### config.mk
export PLATFORM = asap7
export DESIGN_NAME = bin_step_source
export DESIGN_NICKNAME = d
export VERILOG_FILES = /design/src/rtl/bin_step_source.sv
export SDC_FILE = /design/constraint.sdc
export NUM_CORES = 1
export LEC_CHECK = 0
export BUFFER_PORTS_ARGS = -buffer_cell BUFx4_ASAP7_75t_R
export CAP_MARGIN = 5
export CORE_UTILIZATION = 25
export CORNER = WC
export CTS_CLUSTER_SIZE = 14
export DETAILED_ROUTE_END_ITERATION = 10
export GPL_TIMING_DRIVEN = 1
export HOLD_SLACK_MARGIN = 6.0
export SYNTH_ARGS = -nofsm -noshare
export SYNTH_HDL_FRONTEND = slang
export SYNTH_SLANG_ARGS = --single-unit
### constraint.sdc
# times in ps, capacitances in fF
create_clock -name clk -period 860 [get_ports clk]
set_input_delay 172 -clock clk [delete_from_list [all_inputs] [get_ports clk]]
set_output_delay 172 -clock clk [all_outputs]
set_load 1 [all_outputs]
### src/rtl/bin_step_source.sv
// 4-bit natural-binary stimulus source: debounced up/down buttons, periodic
// auto-step and parallel load, with a one-cycle update flag for display latching.
module bin_step_source #(
    parameter int DEB_CYCLES = 50000,
    parameter int TICK_DIV   = 10000000,
    parameter int WRAP       = 1
) (
    input  logic       clk,
    input  logic       rst,
    input  logic       btn_up,
    input  logic       btn_dn,
    input  logic       auto_en,
    input  logic       auto_dir,
    input  logic       load,
    input  logic [3:0] load_val,
    output logic [3:0] bin,
    output logic       upd,
    output logic       at_max,
    output logic       at_min
);

    localparam int DW = (DEB_CYCLES > 2) ? $clog2(DEB_CYCLES) : 1;
    localparam int TW = (TICK_DIV > 2) ? $clog2(TICK_DIV) : 1;
    localparam logic [DW-1:0] DEB_LAST  = DW'(DEB_CYCLES - 1);
    localparam logic [TW-1:0] TICK_LAST = TW'(TICK_DIV - 1);

    // Index 0 is the up button, index 1 the down button.
    logic [1:0]         sync1_q, sync1_d;
    logic [1:0]         sync2_q, sync2_d;
    logic [1:0]         deb_level_q, deb_level_d;
    logic [1:0]         deb_prev_q, deb_prev_d;
    logic [1:0][DW-1:0] deb_cnt_q, deb_cnt_d;
    logic [TW-1:0]      tick_cnt_q, tick_cnt_d;
    logic [3:0]         bin_q, bin_d;
    logic               upd_q, upd_d;

    logic [1:0] step;
    logic       tick;
    logic [3:0] bin_inc, bin_dec;

    always_comb begin
        sync1_d     = {btn_dn, btn_up};
        sync2_d     = sync1_q;
        deb_prev_d  = deb_level_q;
        deb_level_d = deb_level_q;
        deb_cnt_d   = '0;
        // A level change is accepted only after DEB_CYCLES consecutive differing samples.
        for (int i = 0; i < 2; i++) begin
            if (sync2_q[i] != deb_level_q[i]) begin
                if (deb_cnt_q[i] == DEB_LAST) begin
                    deb_level_d[i] = sync2_q[i];
                end else begin
                    deb_cnt_d[i] = deb_cnt_q[i] + 1'b1;
                end
            end
        end
    end

    assign step = deb_level_q & ~deb_prev_q;

    always_comb begin
        tick       = 1'b0;
        tick_cnt_d = '0;
        if (auto_en) begin
            if (tick_cnt_q == TICK_LAST) begin
                tick = 1'b1;
            end else begin
                tick_cnt_d = tick_cnt_q + 1'b1;
            end
        end
    end

    always_comb begin
        bin_inc = bin_q + 4'd1;
        bin_dec = bin_q - 4'd1;
        if (WRAP == 0 && bin_q == 4'hF) bin_inc = bin_q;
        if (WRAP == 0 && bin_q == 4'h0) bin_dec = bin_q;
    end

    // Load beats button steps, which beat the auto tick; losers are dropped.
    always_comb begin
        bin_d = bin_q;
        if (load) begin
            bin_d = load_val;
        end else if (|step) begin
            if (step == 2'b01) bin_d = bin_inc;
            else if (step == 2'b10) bin_d = bin_dec;
        end else if (tick) begin
            bin_d = auto_dir ? bin_dec : bin_inc;
        end
        upd_d = (bin_d != bin_q);
    end

    always_ff @(posedge clk) begin
        if (rst) begin
            sync1_q     <= '0;
            sync2_q     <= '0;
            deb_level_q <= '0;
            deb_prev_q  <= '0;
            deb_cnt_q   <= '0;
            tick_cnt_q  <= '0;
            bin_q       <= '0;
            upd_q       <= 1'b0;
        end else begin
            sync1_q     <= sync1_d;
            sync2_q     <= sync2_d;
            deb_level_q <= deb_level_d;
            deb_prev_q  <= deb_prev_d;
            deb_cnt_q   <= deb_cnt_d;
            tick_cnt_q  <= tick_cnt_d;
            bin_q       <= bin_d;
            upd_q       <= upd_d;
        end
    end

    assign bin    = bin_q;
    assign upd    = upd_q;
    assign at_max = (bin_q == 4'hF);
    assign at_min = (bin_q == 4'h0);

endmodule

### Word-level counts from Yosys, hierarchy flattened

Cells that the tools add are included.

| cells by class | value |
|---|---|
| muxes and demuxes | 8 |
| multiply operators | 0 |
| $add $sub $neg | 5 |
| eq/ne operators | 9 |
| div/mod/pow operators | 0 |
| bitwise gates (word level) | 5 |
| shifts and indexed selects | 0 |
| reduce and logical (&&, ||, !) cells | 7 |
| magnitude comparators | 0 |

Operator list:

| operator | number |
|---|---|
| $add A16 B1 Y16 const B | 2 |
| $eq A16 B16 Y1 const B | 2 |
| $add A24 B1 Y24 const B | 1 |
| $eq A24 B24 Y1 const B | 1 |
| $mux W4 | 6 |
| $reduce_or A3 Y1 | 3 |
| $add A4 B1 Y4 const B | 1 |
| $eq A4 B4 Y1 const B | 1 |
| $logic_not A4 Y1 | 1 |
| $ne A4 B4 Y1 | 1 |
| $reduce_and A2 Y1 | 2 |
| $sub A4 B1 Y4 const B | 1 |
| $not A1 Y1 | 3 |
| $and A2 B2 Y2 | 1 |
| $eq A2 B1 Y1 const B | 1 |
| $eq A2 B2 Y1 const B | 1 |
| $mux W1 | 2 |
| $ne A1 B1 Y1 | 2 |
| $not A2 Y2 | 1 |
| $reduce_or A2 Y1 | 1 |

| word-level totals | value |
|---|---|
| word-level logic and storage cells | 44 |
| ROM bits | 0 |
| flip-flop bits (word level) | 69 |
| RAM bits | 0 |
| input bits | 11 |
| output and inout port bits | 7 |
| latch bits | 0 |
| memories | 0 |

### Depth between registers and ports, before layout

Gate-level depths: netlist of run 1.

| depth | value |
|---|---|
| depth in word-level cells | 8 |
| depth in mapped cells | 9 |
| depth with buffers taken out | 8 |

### Worst setup path before layout of run 1

OpenSTA, ideal clock, no wires.

| timing path | value |
|---|---|
| kind | reg2reg |
| start point | register tick_cnt_q[0] |
| end point | register tick_cnt_q[22] |
| buffers on the path | 0 |
| required time | 831.8 ps |
| setup time | 28.2 ps |
| setup slack | 213.6 ps |
| stages on the path, launching flop included | 9 |
| period minus slack after synthesis | 646.4 ps |
| data arrival time | 618.3 ps |
| path through | DFFHQNx1 -> OR5x2 -> OR5x2 -> OR4x2 -> OR3x1 -> OR3x1 -> OR2x2 -> XOR2x2 -> AND2x2 |

| on the way | value |
|---|---|
| word-level cells in the longest chain between the ends | 2 |
| elaborated cells on any way between the ends | 3 |
| those cells by class | add/sub (1); eq/ne (1); reduce/logical (1) |

RTL lines:

| element | RTL line | text |
|---|---|---|
| start: declaration | 33 | `logic [TW-1:0] tick_cnt_q, tick_cnt_d;` |
| start signal: assignment | 110 | `tick_cnt_q <= tick_cnt_d;` |
| branches (longest 2 deep; another with $add A24 B1 Y24) | n/a |  |

Parallel ways; which one is timed is not known.
A chain may end at the register's enable or synchronous reset.

### Worst setup path in the final report of run 1

Same ends and word-level chain as after synthesis.

==> results.ini, run 1 <==
[sta]
finalHoldViolations = 0
drv_slew = 0
maxSlewHeadroom = 0.357
min_period_ps = 672
period_share = 0.781
rsz0062_at_grt = no
finalSetupViolations = 0
setup_tns_ps = 0
timing.final.ws_setup_ps = 188
tightest_slew_ps = 206
fmax_mhz = 1490
skew_ps = 6.87

[power_and_ir_drop]
p_per_area_nw_per_um2 = 2500
p_sw_mw = 0.0322
p_total_mw = 0.137
share_comb_of_total_power = 0.080
p_int_mw = 0.104
p_leak_nw = 660
seqPwrFrac = 0.561
switching_share = 0.235
ir_drop_uv = 544
p_clk_frac = 0.359

[synth]
synthTopCellsByArea = DFFHQNx1, AND3x1, NAND2x1, OR3x1, XNOR2x2
yosysSeqAreaShare = 0.405
synthXorXnorAreaFrac = 0.0646
syn_nets = 397
yosysTopAreaCellShare = 0.405
avgSynthCellArea_um2 = 0.129
synth_seq_cells = 69
yosysUniqueCellTypes = 30
yosys.area_share.simple = 0.376
synth_area_um2 = 49.6
synth_top_area_cell = DFFHQNx1
syn_inst = 386
synthAdderAreaFrac = 0
synth-compound-area-share = 0.103
synth_comb_area_leader = simple AND/OR/NAND/NOR gates
ys_warn_count = 1

[critical_path]
critPathTopFamily = simple AND/OR/NAND/NOR gates
r2r_slack_ps = 188
rr_startpoint = tick_cnt_q[0]
crit_buf_inv = 0
rr_endpoint = tick_cnt_q[22]
path_max_fanout = 6
cp_cell_sequence = OR5x2, OR5x2, OR4x2, OR3x1, OR3x1, OR2x2, XOR2x2, AND2x2
required_ps = 932
crit_path_end_kind = flop
critPathMaxStageDelay_ps = 107
crit_arrival_ps = 744
critPathLaunchType = flop
cp_slowest_cell = DFFHQNx1
critical_path_class = flop to flop
ff2ff_path_depth = 8

[placement]
gp_congestion = 0.552
post-place-cells = 490
hpwlAfterDp_um = 601
port_buffers = 17
pre_cts_ws_ps = 189

[grt]
grt_overflow_total = 0
grt_usage = 0.0395
grt_max_degree = 17
grt_pass1_wl_mm = 1.36
grt_pass1_vias = 3139

[die]
die_y_um = 16.1
rows = 51
start_util = 0.257
die_area_um2 = 259
num_io_pins = 18
die_w_um = 16.1
core_area_um2 = 193

[job]
drv_cap = 0

[final_layout]
fill_cells = 865
utilization = 0.284
seq_area_um2 = 20.1
layout.nets = 410
diodes = 0
multi_input_area_um2 = 27.0
area_growth_pct = 10.5
drive_gt1_frac = 0.262
stdcell_count = 506

[drt]
drc = 0
wl_um = 814
wl_per_cell_um = 1.61
dr.pass1.iters = 2
vias = 3224
vias_per_cell = 6.37
ant_nets = 0
drt_iter0_markers = 101

[clock_network]
clk_pin_slew_ps = 34
cts_resized = 0
cts_max_level = 3
clock-sinks = 69
cts_tree = done
insertion_delay_ps = 92
postCtsSetupBuffers = 0
ctsHoldBuffers = 0
numCtsBuffers = 9
cts.path.max_buffers = 2
cts_root_buf = BUFx4

[outcome]
status = completed

[min_path]
hold_depth = 1
min_from = sync1_q[0]
hold_end = sync2_q[0]
hold_class = flop to flop

-- cell usage in the layout, fill, tap and decap left out, types with 3 or more instances in the layout --
master,n
OAI21x1,11
AO32x1,5
BUFx4,26
XOR2x2,9
INVx3,3
AND2x2,20
OR3x1,25
XNOR2x2,11
OR2x2,14
OA21x2,3
AND4x1,8
OR4x1,13
AND5x1,3
AND3x1,56
NOR2x1,14
OA211x2,8
DFFHQNx1,69
AOI21x1,3
NAND2x1,40
INVx1,33
OR2x4,3
AO21x1,10
-- power by group through the flow --
stage	Combinational, mW	Sequential, mW	Clock (mW)
after floorplan	0.00948	0.0789	0
after global placement	0.0110	0.0799	0
after detailed placement	0.0110	0.0799	0
after CTS	0.0111	0.0769	0.0501
after global routing	0.0115	0.0770	0.0525
final	0.0110	0.0770	0.0492
-- registers in the layout (all words and copies together), names as in the netlist --
signal / cells
upd: 1
sync2_q: 2
sync1_q: 2
deb_cnt_q: 32
bin: 4
tick_cnt_q: 24
deb_prev_q: 2
deb_level_q: 2
-- layout make-up --
cell class	instances	area share
Tap cell	102	0.0542
Multi-Input combinational cell	269	0.492
Timing Repair Buffer	17	0.0316
Clock buffer	13	0.0252
Clock inverter	3	0.00399
Sequential cell	69	0.367
Inverter	33	0.0263
-- layer usage --
layer | vias to the layer above | global-route usage | wire (um)
M7 | - | 0 | 0
M6 | 0 | 0 | 0
M5 | 0 | 0.0167 | 28
M4 | 19 | 0.0146 | 48
M3 | 104 | 0.0749 | 388
M2 | 1742 | 0.0871 | 349
M1 | 1359 | - | -
-- cell usage after synthesis --
library cell	instances
AND3x1	56
OR2x4	3
NAND2x1	40
AND5x1	3
OR4x2	1
OA211x2	8
AO33x2	1
OR3x1	25
XOR2x2	9
AOI211x1	2
XNOR2x2	11
AOI21x1	3
OAI22x1	1
BUFx2	15
OR5x1	2
NOR3x1	2
AO21x1	10
AO32x1	5
NOR2x1	14
AND4x1	8
OR2x2	14
AND3x2	1
OR5x2	2
OR4x1	13
OA21x2	3
AO221x1	1
INVx1	33
OAI21x1	11
AND2x2	20
DFFHQNx1	69
-- worst max path at each step --
stage | from | endpoint | slack, ps | cells after the start
3_3_place_gp | tick_cnt_q[0] | tick_cnt_q[22] | 199 | 8
2_1_floorplan | tick_cnt_q[0] | tick_cnt_q[22] | 214 | 8
6_report | tick_cnt_q[0] | tick_cnt_q[22] | 188 | 8
4_1_cts | tick_cnt_q[0] | tick_cnt_q[22] | 188 | 8
3_5_place_dp | tick_cnt_q[0] | tick_cnt_q[22] | 189 | 8
5_1_grt | tick_cnt_q[0] | tick_cnt_q[22] | 173 | 8
-- metrics by stage --
stage / cell area, um^2 / hold WS, ps
floorplan: 49.6 / 71.4
global placement: 53.3 / 71.8
detailed placement: 53.3 / 72.7
CTS: 54.9 / 67.2
global route: 54.9 / 70.1
finish: 54.9 / 66.8
-- kinds of logic after synthesis --
group,Yosys count
AND/OR/NAND/NOR,204
buffers and inverters,48
flip-flops,69
AO/OA/AOI/OAI,45
XOR/XNOR,20
-- worst register-to-register path: stages (launching register included) --
cell	delay (ps)
DFFHQNx1	107
OR5x2	98
OR5x2	107
OR4x2	86
OR3x1	65
OR3x1	61
OR2x2	50
XOR2x2	52
AND2x2	28
Power figures use the tool's default switching activity.
==> run 2: changes to the inputs <==
--- a/config.mk
+++ b/config.mk
@@ -5,6 +5,7 @@
 export SDC_FILE = /design/constraint.sdc
 export NUM_CORES = 1
 export LEC_CHECK = 0
+export ABC_AREA = 1
 export BUFFER_PORTS_ARGS = -buffer_cell BUFx4_ASAP7_75t_R
 export CAP_MARGIN = 5
 export CORE_UTILIZATION = 25
==> constraint.sdc (replaced) <==
# times in ps, capacitances in fF
create_clock -name clk -period 590 [get_ports clk]
set_input_delay 118 -clock clk [delete_from_list [all_inputs] [get_ports clk]]
set_output_delay 118 -clock clk [all_outputs]
set_load 1 [all_outputs]
==> run 2 against run 1 <==
Sequential share of layout area decreased by 4.1 points. Non-clock buffer count increased by 2. Clock skew decreased by 0.16 ps. Utilization decreased by 0.43 points. Area after synthesis increased by 13%. Design area increased by 13%. Flip-flop and latch count unchanged. Worst hold slack got worse by 7.7 ps. Register-to-register slack got worse by 78 ps. Clock power increased by 56%. Power increased by 51%. Wire length increased by 1.6%.
==> results.ini, run 2 <==
[outcome]
status = completed  ; unchanged

[placement]
port_buffers = 17  ; unchanged
pre_cts_ws_ps = 95.7  ; was 189 ps
gp_congestion = 0.574  ; was 0.552
hpwlAfterDp_um = 667  ; was 601 um
placedInstanceArea_um2 = 60.2  ; was 53.3 um^2
post-place-cells = 581  ; was 490

[synth]
ys_warn_count = 1  ; unchanged
yosys-top-cells-count = INVx1, DFFHQNx1, NAND2x1  ; was DFFHQNx1, AND3x1, NAND2x1
synth.most_common_cell = INVx1  ; was DFFHQNx1
synth_top_area_cell = DFFHQNx1  ; unchanged
synth-async-reset-ratio = 0  ; unchanged
ys.flop_type = DFFHQNx1  ; unchanged
syn_nets = 471  ; was 397
yosysSeqAreaShare = 0.360  ; was 0.405
yosysUniqueCellTypes = 34  ; was 30
syn_inst = 460  ; was 386
yosysTopAreaCellShare = 0.360  ; was 0.405
synth_area_um2 = 55.9  ; was 49.6 um^2
synth_seq_cells = 69  ; unchanged
avgSynthCellArea_um2 = 0.121  ; was 0.129 um^2
synthTopCellsByArea = DFFHQNx1, NAND2x1, NOR2x1, AND3x1, INVx1  ; was DFFHQNx1, AND3x1, NAND2x1, OR3x1, XNOR2x2

[die]
die_y_um = 16.9  ; was 16.1 um
die_w_um = 16.9  ; was 16.1 um
start_util = 0.252  ; was 0.257
die_area_um2 = 287  ; was 259 um^2
core_area_um2 = 221  ; was 193 um^2
num_io_pins = 18  ; unchanged
rows = 55  ; was 51

[sta]
skew_ps = 6.72  ; was 6.87 ps
rsz0062_at_grt = no  ; unchanged
finalSetupViolations = 0  ; unchanged
period_share = 0.841
drv_slew = 0  ; unchanged
setup_tns_ps = 0  ; unchanged
min_period_ps = 496
tightest_slew_ps = 139  ; was 206 ps
fmax_mhz = 2020
maxSlewHeadroom = 0.565  ; was 0.357
finalHoldViolations = 0  ; unchanged
timing.final.ws_setup_ps = 93.9  ; was 188 ps

[drt]
wl_m3_um = 385  ; was 388 um
m2_length_um = 385  ; was 349 um
wl_per_cell_um = 1.39  ; was 1.61 um
drc = 0  ; unchanged
vias = 3363  ; was 3,224
wl_um = 827  ; was 814 um
vias_per_cell = 5.65  ; was 6.37
drt_iter0_markers = 59  ; was 101
dr.pass1.iters = 4  ; was 2
ant_nets = 0  ; unchanged
wl_m4_um = 41  ; was 48 um

[clock_network]
ctsHoldBuffers = 0  ; unchanged
cts.path.max_buffers = 2  ; unchanged
clock-sinks = 69  ; unchanged
clk_pin_slew_ps = 33  ; was 34 ps
insertion_delay_ps = 91  ; was 92 ps
numCtsBuffers = 9  ; unchanged
cts_tree = done  ; unchanged
postCtsSetupBuffers = 0  ; unchanged
cts_resized = 0  ; unchanged
cts_max_level = 3  ; unchanged
cts_root_buf = BUFx4  ; unchanged

[final_layout]
drive_gt1_frac = 0.241  ; was 0.262
final_cell_area_um2 = 61.9  ; was 54.9 um^2
final_cell_mix = INVx1, DFFHQNx1, NAND2x1  ; was DFFHQNx1, AND3x1, NAND2x1
fill_cells = 977  ; was 865
area_growth_pct = 10.7  ; was 10.5%
top_register = deb_cnt_q  ; unchanged
diodes = 0  ; unchanged
final_common_cell = INVx1  ; was DFFHQNx1
layout.nets = 493  ; was 410
utilization = 0.280  ; was 0.284
stdcell_count = 595  ; was 506
largest_register_ffs = 32  ; unchanged

[power_and_ir_drop]
p_leak_nw = 739  ; was 660 nW
p_per_area_nw_per_um2 = 3360  ; was 2500 nW/um^2
ir_drop_uv = 1280  ; was 544 uV

[job]
drv_cap = 0  ; unchanged

[critical_path]
cp_cell_sequence = NAND2x2, NOR2x1, AND2x2, BUFx4  ; was OR5x2, OR5x2, OR4x2, OR3x1, OR3x1, OR2x2, XOR2x2, AND2x2
path_max_fanout = 6  ; unchanged
crit_path_end_kind = primary output  ; was flop
required_ps = 472  ; was 932 ps
critPathLaunchType = flop  ; unchanged
cp_slowest_cell = DFFHQNx1  ; unchanged
critPathMaxStageDelay_ps = 130  ; was 107 ps
crit_arrival_ps = 378  ; was 744 ps
critical_path_class = flop to primary output  ; was flop to flop
r2r_slack_ps = 110  ; was 188 ps

[grt]
grt_pass1_vias = 3321  ; was 3,139
grt_overflow_total = 0  ; unchanged
grt_pass1_wl_mm = 1.45  ; was 1.36 mm
grt_max_degree = 13  ; was 17
grt_usage = 0.0381  ; was 0.0395

[min_path]
hold_class = primary input to flop  ; was flop to flop

## run 2: routing by layer
layer  track usage  part of all wire  up-vias
M1               -                 -     1478
M2          0.0900              0.47     1785
M3          0.0710              0.47       82
M4          0.0159             0.050       18
M5         0.00997             0.018        0
M6               0                 0        0
M7               0                 0        -
## run 2: power by group
part	internal (mW)	switching, mW
combinational	0.00907	0.00963
clock	0.0395	0.0373
sequential	0.110	0.00178
total	0.158	0.0487
## run 2: cell families after synthesis
| group | after synthesis | share of synthesized area |
|---|---|---|
| compound gates | 68 | 0.131 |
| xor+xnor | 9 | 0.0264 |
| buf+inv | 95 | 0.0853 |
| flops | 69 | 0.360 |
| simple gates | 219 | 0.397 |
## run 2: worst paths after layout
kind,startpoint,endpoint,depth (start not counted)
min,rst,deb_prev_q[0],2
max reg2reg,bin[1],upd,11
min reg2reg,sync1_q[0],sync2_q[0],1
max,bin[0],at_min,4
## run 2: cell type report
class / count / area, um^2 / area share
clock buffer: 12 / 1.53 / 0.0247
clock inverter: 2 / 0.175 / 0.00283
inverter: 87 / 3.97 / 0.0641
multi-input combinational: 296 / 31.0 / 0.501
sequential: 69 / 20.1 / 0.325
tap: 110 / 3.21 / 0.0519
timing repair buffer: 19 / 1.88 / 0.0304
## run 2: worst max-delay path, delay by kind of cell (launching register included)
family                 cells  cell delay [ps]
buffers and inverters      1               39
flip-flops                 1              130
AND/OR/NAND/NOR            3              117
## run 2: per-stage QoR
stage                     total power [mW]  hold WS [ps]
after floorplan                      0.131          71.7
after global placement               0.135          73.5
after detailed placement             0.135          72.7
after CTS                            0.210          54.9
after global routing                 0.214          51.3
final                                0.208          59.1
==> run 3: changes to the inputs <==
--- a/config.mk
+++ b/config.mk
@@ -5,7 +5,7 @@
 export SDC_FILE = /design/constraint.sdc
 export NUM_CORES = 1
 export LEC_CHECK = 0
-export ABC_AREA = 1
+export ABC_AREA = 0
 export BUFFER_PORTS_ARGS = -buffer_cell BUFx4_ASAP7_75t_R
 export CAP_MARGIN = 5
 export CORE_UTILIZATION = 25
==> constraint.sdc (replaced) <==
# times in ps, capacitances in fF
create_clock -name clk -period 400 [get_ports clk]
set_input_delay 80 -clock clk [delete_from_list [all_inputs] [get_ports clk]]
set_output_delay 80 -clock clk [all_outputs]
set_load 1 [all_outputs]
==> run 3 against run 2 <==
The run now ends with setup timing unresolved. Cell count increased by 12%. Critical path depth increased by 4. Power increased by 45%. Largest cell class unchanged. Sequential power increased by 46%. Sequential share of layout area decreased by 3.6 points. Critical path type is now flop to flop. Critical endpoint is now tick_cnt_q[22]. Design area increased by 13%.
==> results.ini, run 3 (synthesized netlist as in run 1, its figures left out) <==
[sta]
drv_slew = 0  ; unchanged
finalHoldViolations = 0  ; unchanged
tightest_slew_ps = 81.0  ; was 139 ps
period_share = 1.45
min_period_ps = 579
maxSlewHeadroom = 0.747  ; was 0.565
fmax_mhz = 1730
skew_ps = 5.82  ; was 6.72 ps
rsz0062_at_grt = yes  ; was no
timing.final.ws_setup_ps = -179  ; was 93.9 ps
setup_tns_ps = -3938  ; was 0 ps
finalSetupViolations = 51  ; was 0

[clock_network]
insertion_delay_ps = 92  ; was 91 ps
cts_root_buf = BUFx4  ; unchanged
clk_pin_slew_ps = 33  ; about the same
cts.path.max_buffers = 2  ; unchanged
numCtsBuffers = 9  ; unchanged
clock-sinks = 69  ; unchanged
cts_tree = done  ; unchanged
cts_max_level = 3  ; unchanged

[drt]
wl_um = 997  ; was 827 um
drt_iter0_markers = 52  ; was 59
drc = 0  ; unchanged
dr.pass1.iters = 4  ; unchanged
vias_per_cell = 5.99  ; was 5.65
vias = 3984  ; was 3,363
ant_nets = 0  ; unchanged
wl_per_cell_um = 1.50  ; was 1.39 um

[final_layout]
stdcell_count = 665  ; was 595
top_register = deb_cnt_q  ; unchanged
final_cell_area_um2 = 69.6  ; was 61.9 um^2
diodes = 0  ; unchanged
layout.nets = 572  ; was 493
utilization = 0.360  ; was 0.280
drive_gt1_frac = 0.487  ; was 0.241
final_cell_mix = BUFx2, DFFHQNx1, AND3x1  ; was INVx1, DFFHQNx1, NAND2x1
final_common_cell = BUFx2  ; was INVx1
largest_register_ffs = 32  ; unchanged
fill_cells = 911  ; was 977
area_growth_pct = 40.3  ; was 10.7%

[outcome]
violations = setup timing
status = finished with violations  ; was completed

[power_and_ir_drop]
p_per_area_nw_per_um2 = 4340  ; was 3360 nW/um^2
p_leak_nw = 1000  ; was 739 nW
ir_drop_uv = 1550  ; was 1280 uV
switching_share = 0.233  ; was 0.235
p_clk_frac = 0.337  ; was 0.370
p_sw_mw = 0.0703  ; was 0.0487 mW
seqPwrFrac = 0.541  ; was 0.538
share_comb_of_total_power = 0.123  ; was 0.093
p_int_mw = 0.231  ; was 0.158 mW

[grt]
m4_usage = 0.0196  ; was 0.0159
grt_pass1_vias = 3784  ; was 3,321
use_m2 = 0.0989  ; was 0.0900
grt_usage = 0.0471  ; was 0.0381
grt.busiest_layer = M2  ; unchanged
grt_pass1_wl_mm = 1.63  ; was 1.45 mm
grt_max_degree = 13  ; unchanged
grt_use_m3 = 0.0973  ; was 0.0710
grt_overflow_total = 0  ; unchanged

[die]
die_area_um2 = 259  ; was 287 um^2
die_y_um = 16.1  ; was 16.9 um
die_w_um = 16.1  ; was 16.9 um
start_util = 0.257  ; was 0.252
core_area_um2 = 193  ; was 221 um^2
rows = 51  ; was 55
num_io_pins = 18  ; unchanged

[critical_path]
critical_path.startpoint = tick_cnt_q[3]  ; was bin[0]
rr_endpoint = tick_cnt_q[22]  ; was upd
critical_path_class = flop to flop  ; was flop to primary output
cp_slowest_cell = OR5x2  ; was DFFHQNx1
crit_buf_inv = 0  ; was 1
critPathMaxStageDelay_ps = 91  ; was 130 ps
ff2ff_path_depth = 8  ; was 11
crit_path_end_kind = flop  ; was primary output
crit_arrival_ps = 652  ; was 378 ps
rr_startpoint = tick_cnt_q[3]  ; was bin[1]
cp_cell_sequence = OR5x2, OR5x2, OR4x2, OR3x1, OR3x1, OR2x2, XOR2x2, AND2x2  ; was NAND2x2, NOR2x1, AND2x2, BUFx4
path_max_fanout = 4  ; was 6
required_ps = 473  ; was 472 ps
r2r_slack_ps = -179  ; was 110 ps
critPathTopFamily = simple AND/OR/NAND/NOR gates  ; was flip-flops
critPathLaunchType = flop  ; unchanged

[min_path]
hold_class = primary input to flop  ; unchanged
min_from = rst  ; unchanged
hold_end = sync2_q[0]  ; was deb_prev_q[0]
hold_depth = 2  ; unchanged

[placement]
pre_cts_ws_ps = -182  ; was 95.7 ps
post-place-cells = 614  ; was 581
hpwlAfterDp_um = 719  ; was 667 um
gp_congestion = 0.576  ; was 0.574
placedInstanceArea_um2 = 63.0  ; was 60.2 um^2
port_buffers = 17  ; unchanged

[job]
drv_cap = 0  ; unchanged

-- run 3: changes by cell type in the layout (fill, tap and decap cells not counted), sizes merged, moves of 6 or more --
cell   change
XNOR2     +11
AO21      -10
OR2       +15
NOR2      -43
BUF      +157
NAND2     -23
AOI21     -16
AND3      +10
INV       -55
OR3       +15
OR4       +13
OA21       -7
NAND3      -6
-- run 3: layout make-up --
type                            instances  area, um^2  share of cell area
Inverter                               33        1.56              0.0224
Clock buffer                           12        1.36              0.0195
Clock inverter                          1      0.0729             0.00105
Tap cell                              102        2.97              0.0427
Timing Repair Buffer                  176        15.1               0.217
Multi-Input combinational cell        272        28.4               0.408
Sequential cell                        69        20.1               0.289
-- run 3: worst reg2reg max path: stages (launching register included) --
cell      delay (ps)
DFFHQNx1          83
OR5x2             91
OR5x2             91
OR4x2             71
OR3x1             52
OR3x1             48
OR2x2             46
XOR2x2            51
AND2x2            28
-- run 3: power groups by stage --
stage	clock (mW)	sequential [mW]	combinational [mW]
floorplan	0	0.169	0.0206
global placement	0	0.169	0.0307
detailed placement	0	0.169	0.0309
CTS	0.103	0.163	0.0361
global route	0.108	0.163	0.0385
finish	0.102	0.163	0.0371
-- run 3: repair_timing --
| action | CTS | global route |
|---|---|---|
| resized for setup | 50 | 26 |
| gates cloned | 2 | 1 |
| pin swaps | 28 | 26 |
| hold buffers | 0 | 0 |
| setup buffers | 18 | 26 |
| endpoints found under the setup margin | 59 | 61 |
-- run 3: worst max-delay path by stage --
stage	endpoint	depth (start not counted)
finish	tick_cnt_q[22]	8
global route	tick_cnt_q[22]	8
CTS	tick_cnt_q[22]	8
detailed placement	tick_cnt_q[22]	8
global placement	tick_cnt_q[22]	8
floorplan	tick_cnt_q[22]	8
-- run 3: metrics by stage --
step / hold WS, ps / total power [mW]
2_1_floorplan: 71.7 / 0.190
3_3_place_gp: 72.3 / 0.200
3_5_place_dp: 73.0 / 0.200
4_1_cts: 24.6 / 0.303
5_1_grt: 22.0 / 0.310
6_report: 27.8 / 0.302
-- run 3: per-layer routing --
metal | part of all wire | wire length, um
M2 | 0.40 | 396
M3 | 0.51 | 509
M4 | 0.066 | 66
M5 | 0.025 | 25
M6 | 0 | 0
M7 | 0 | 0
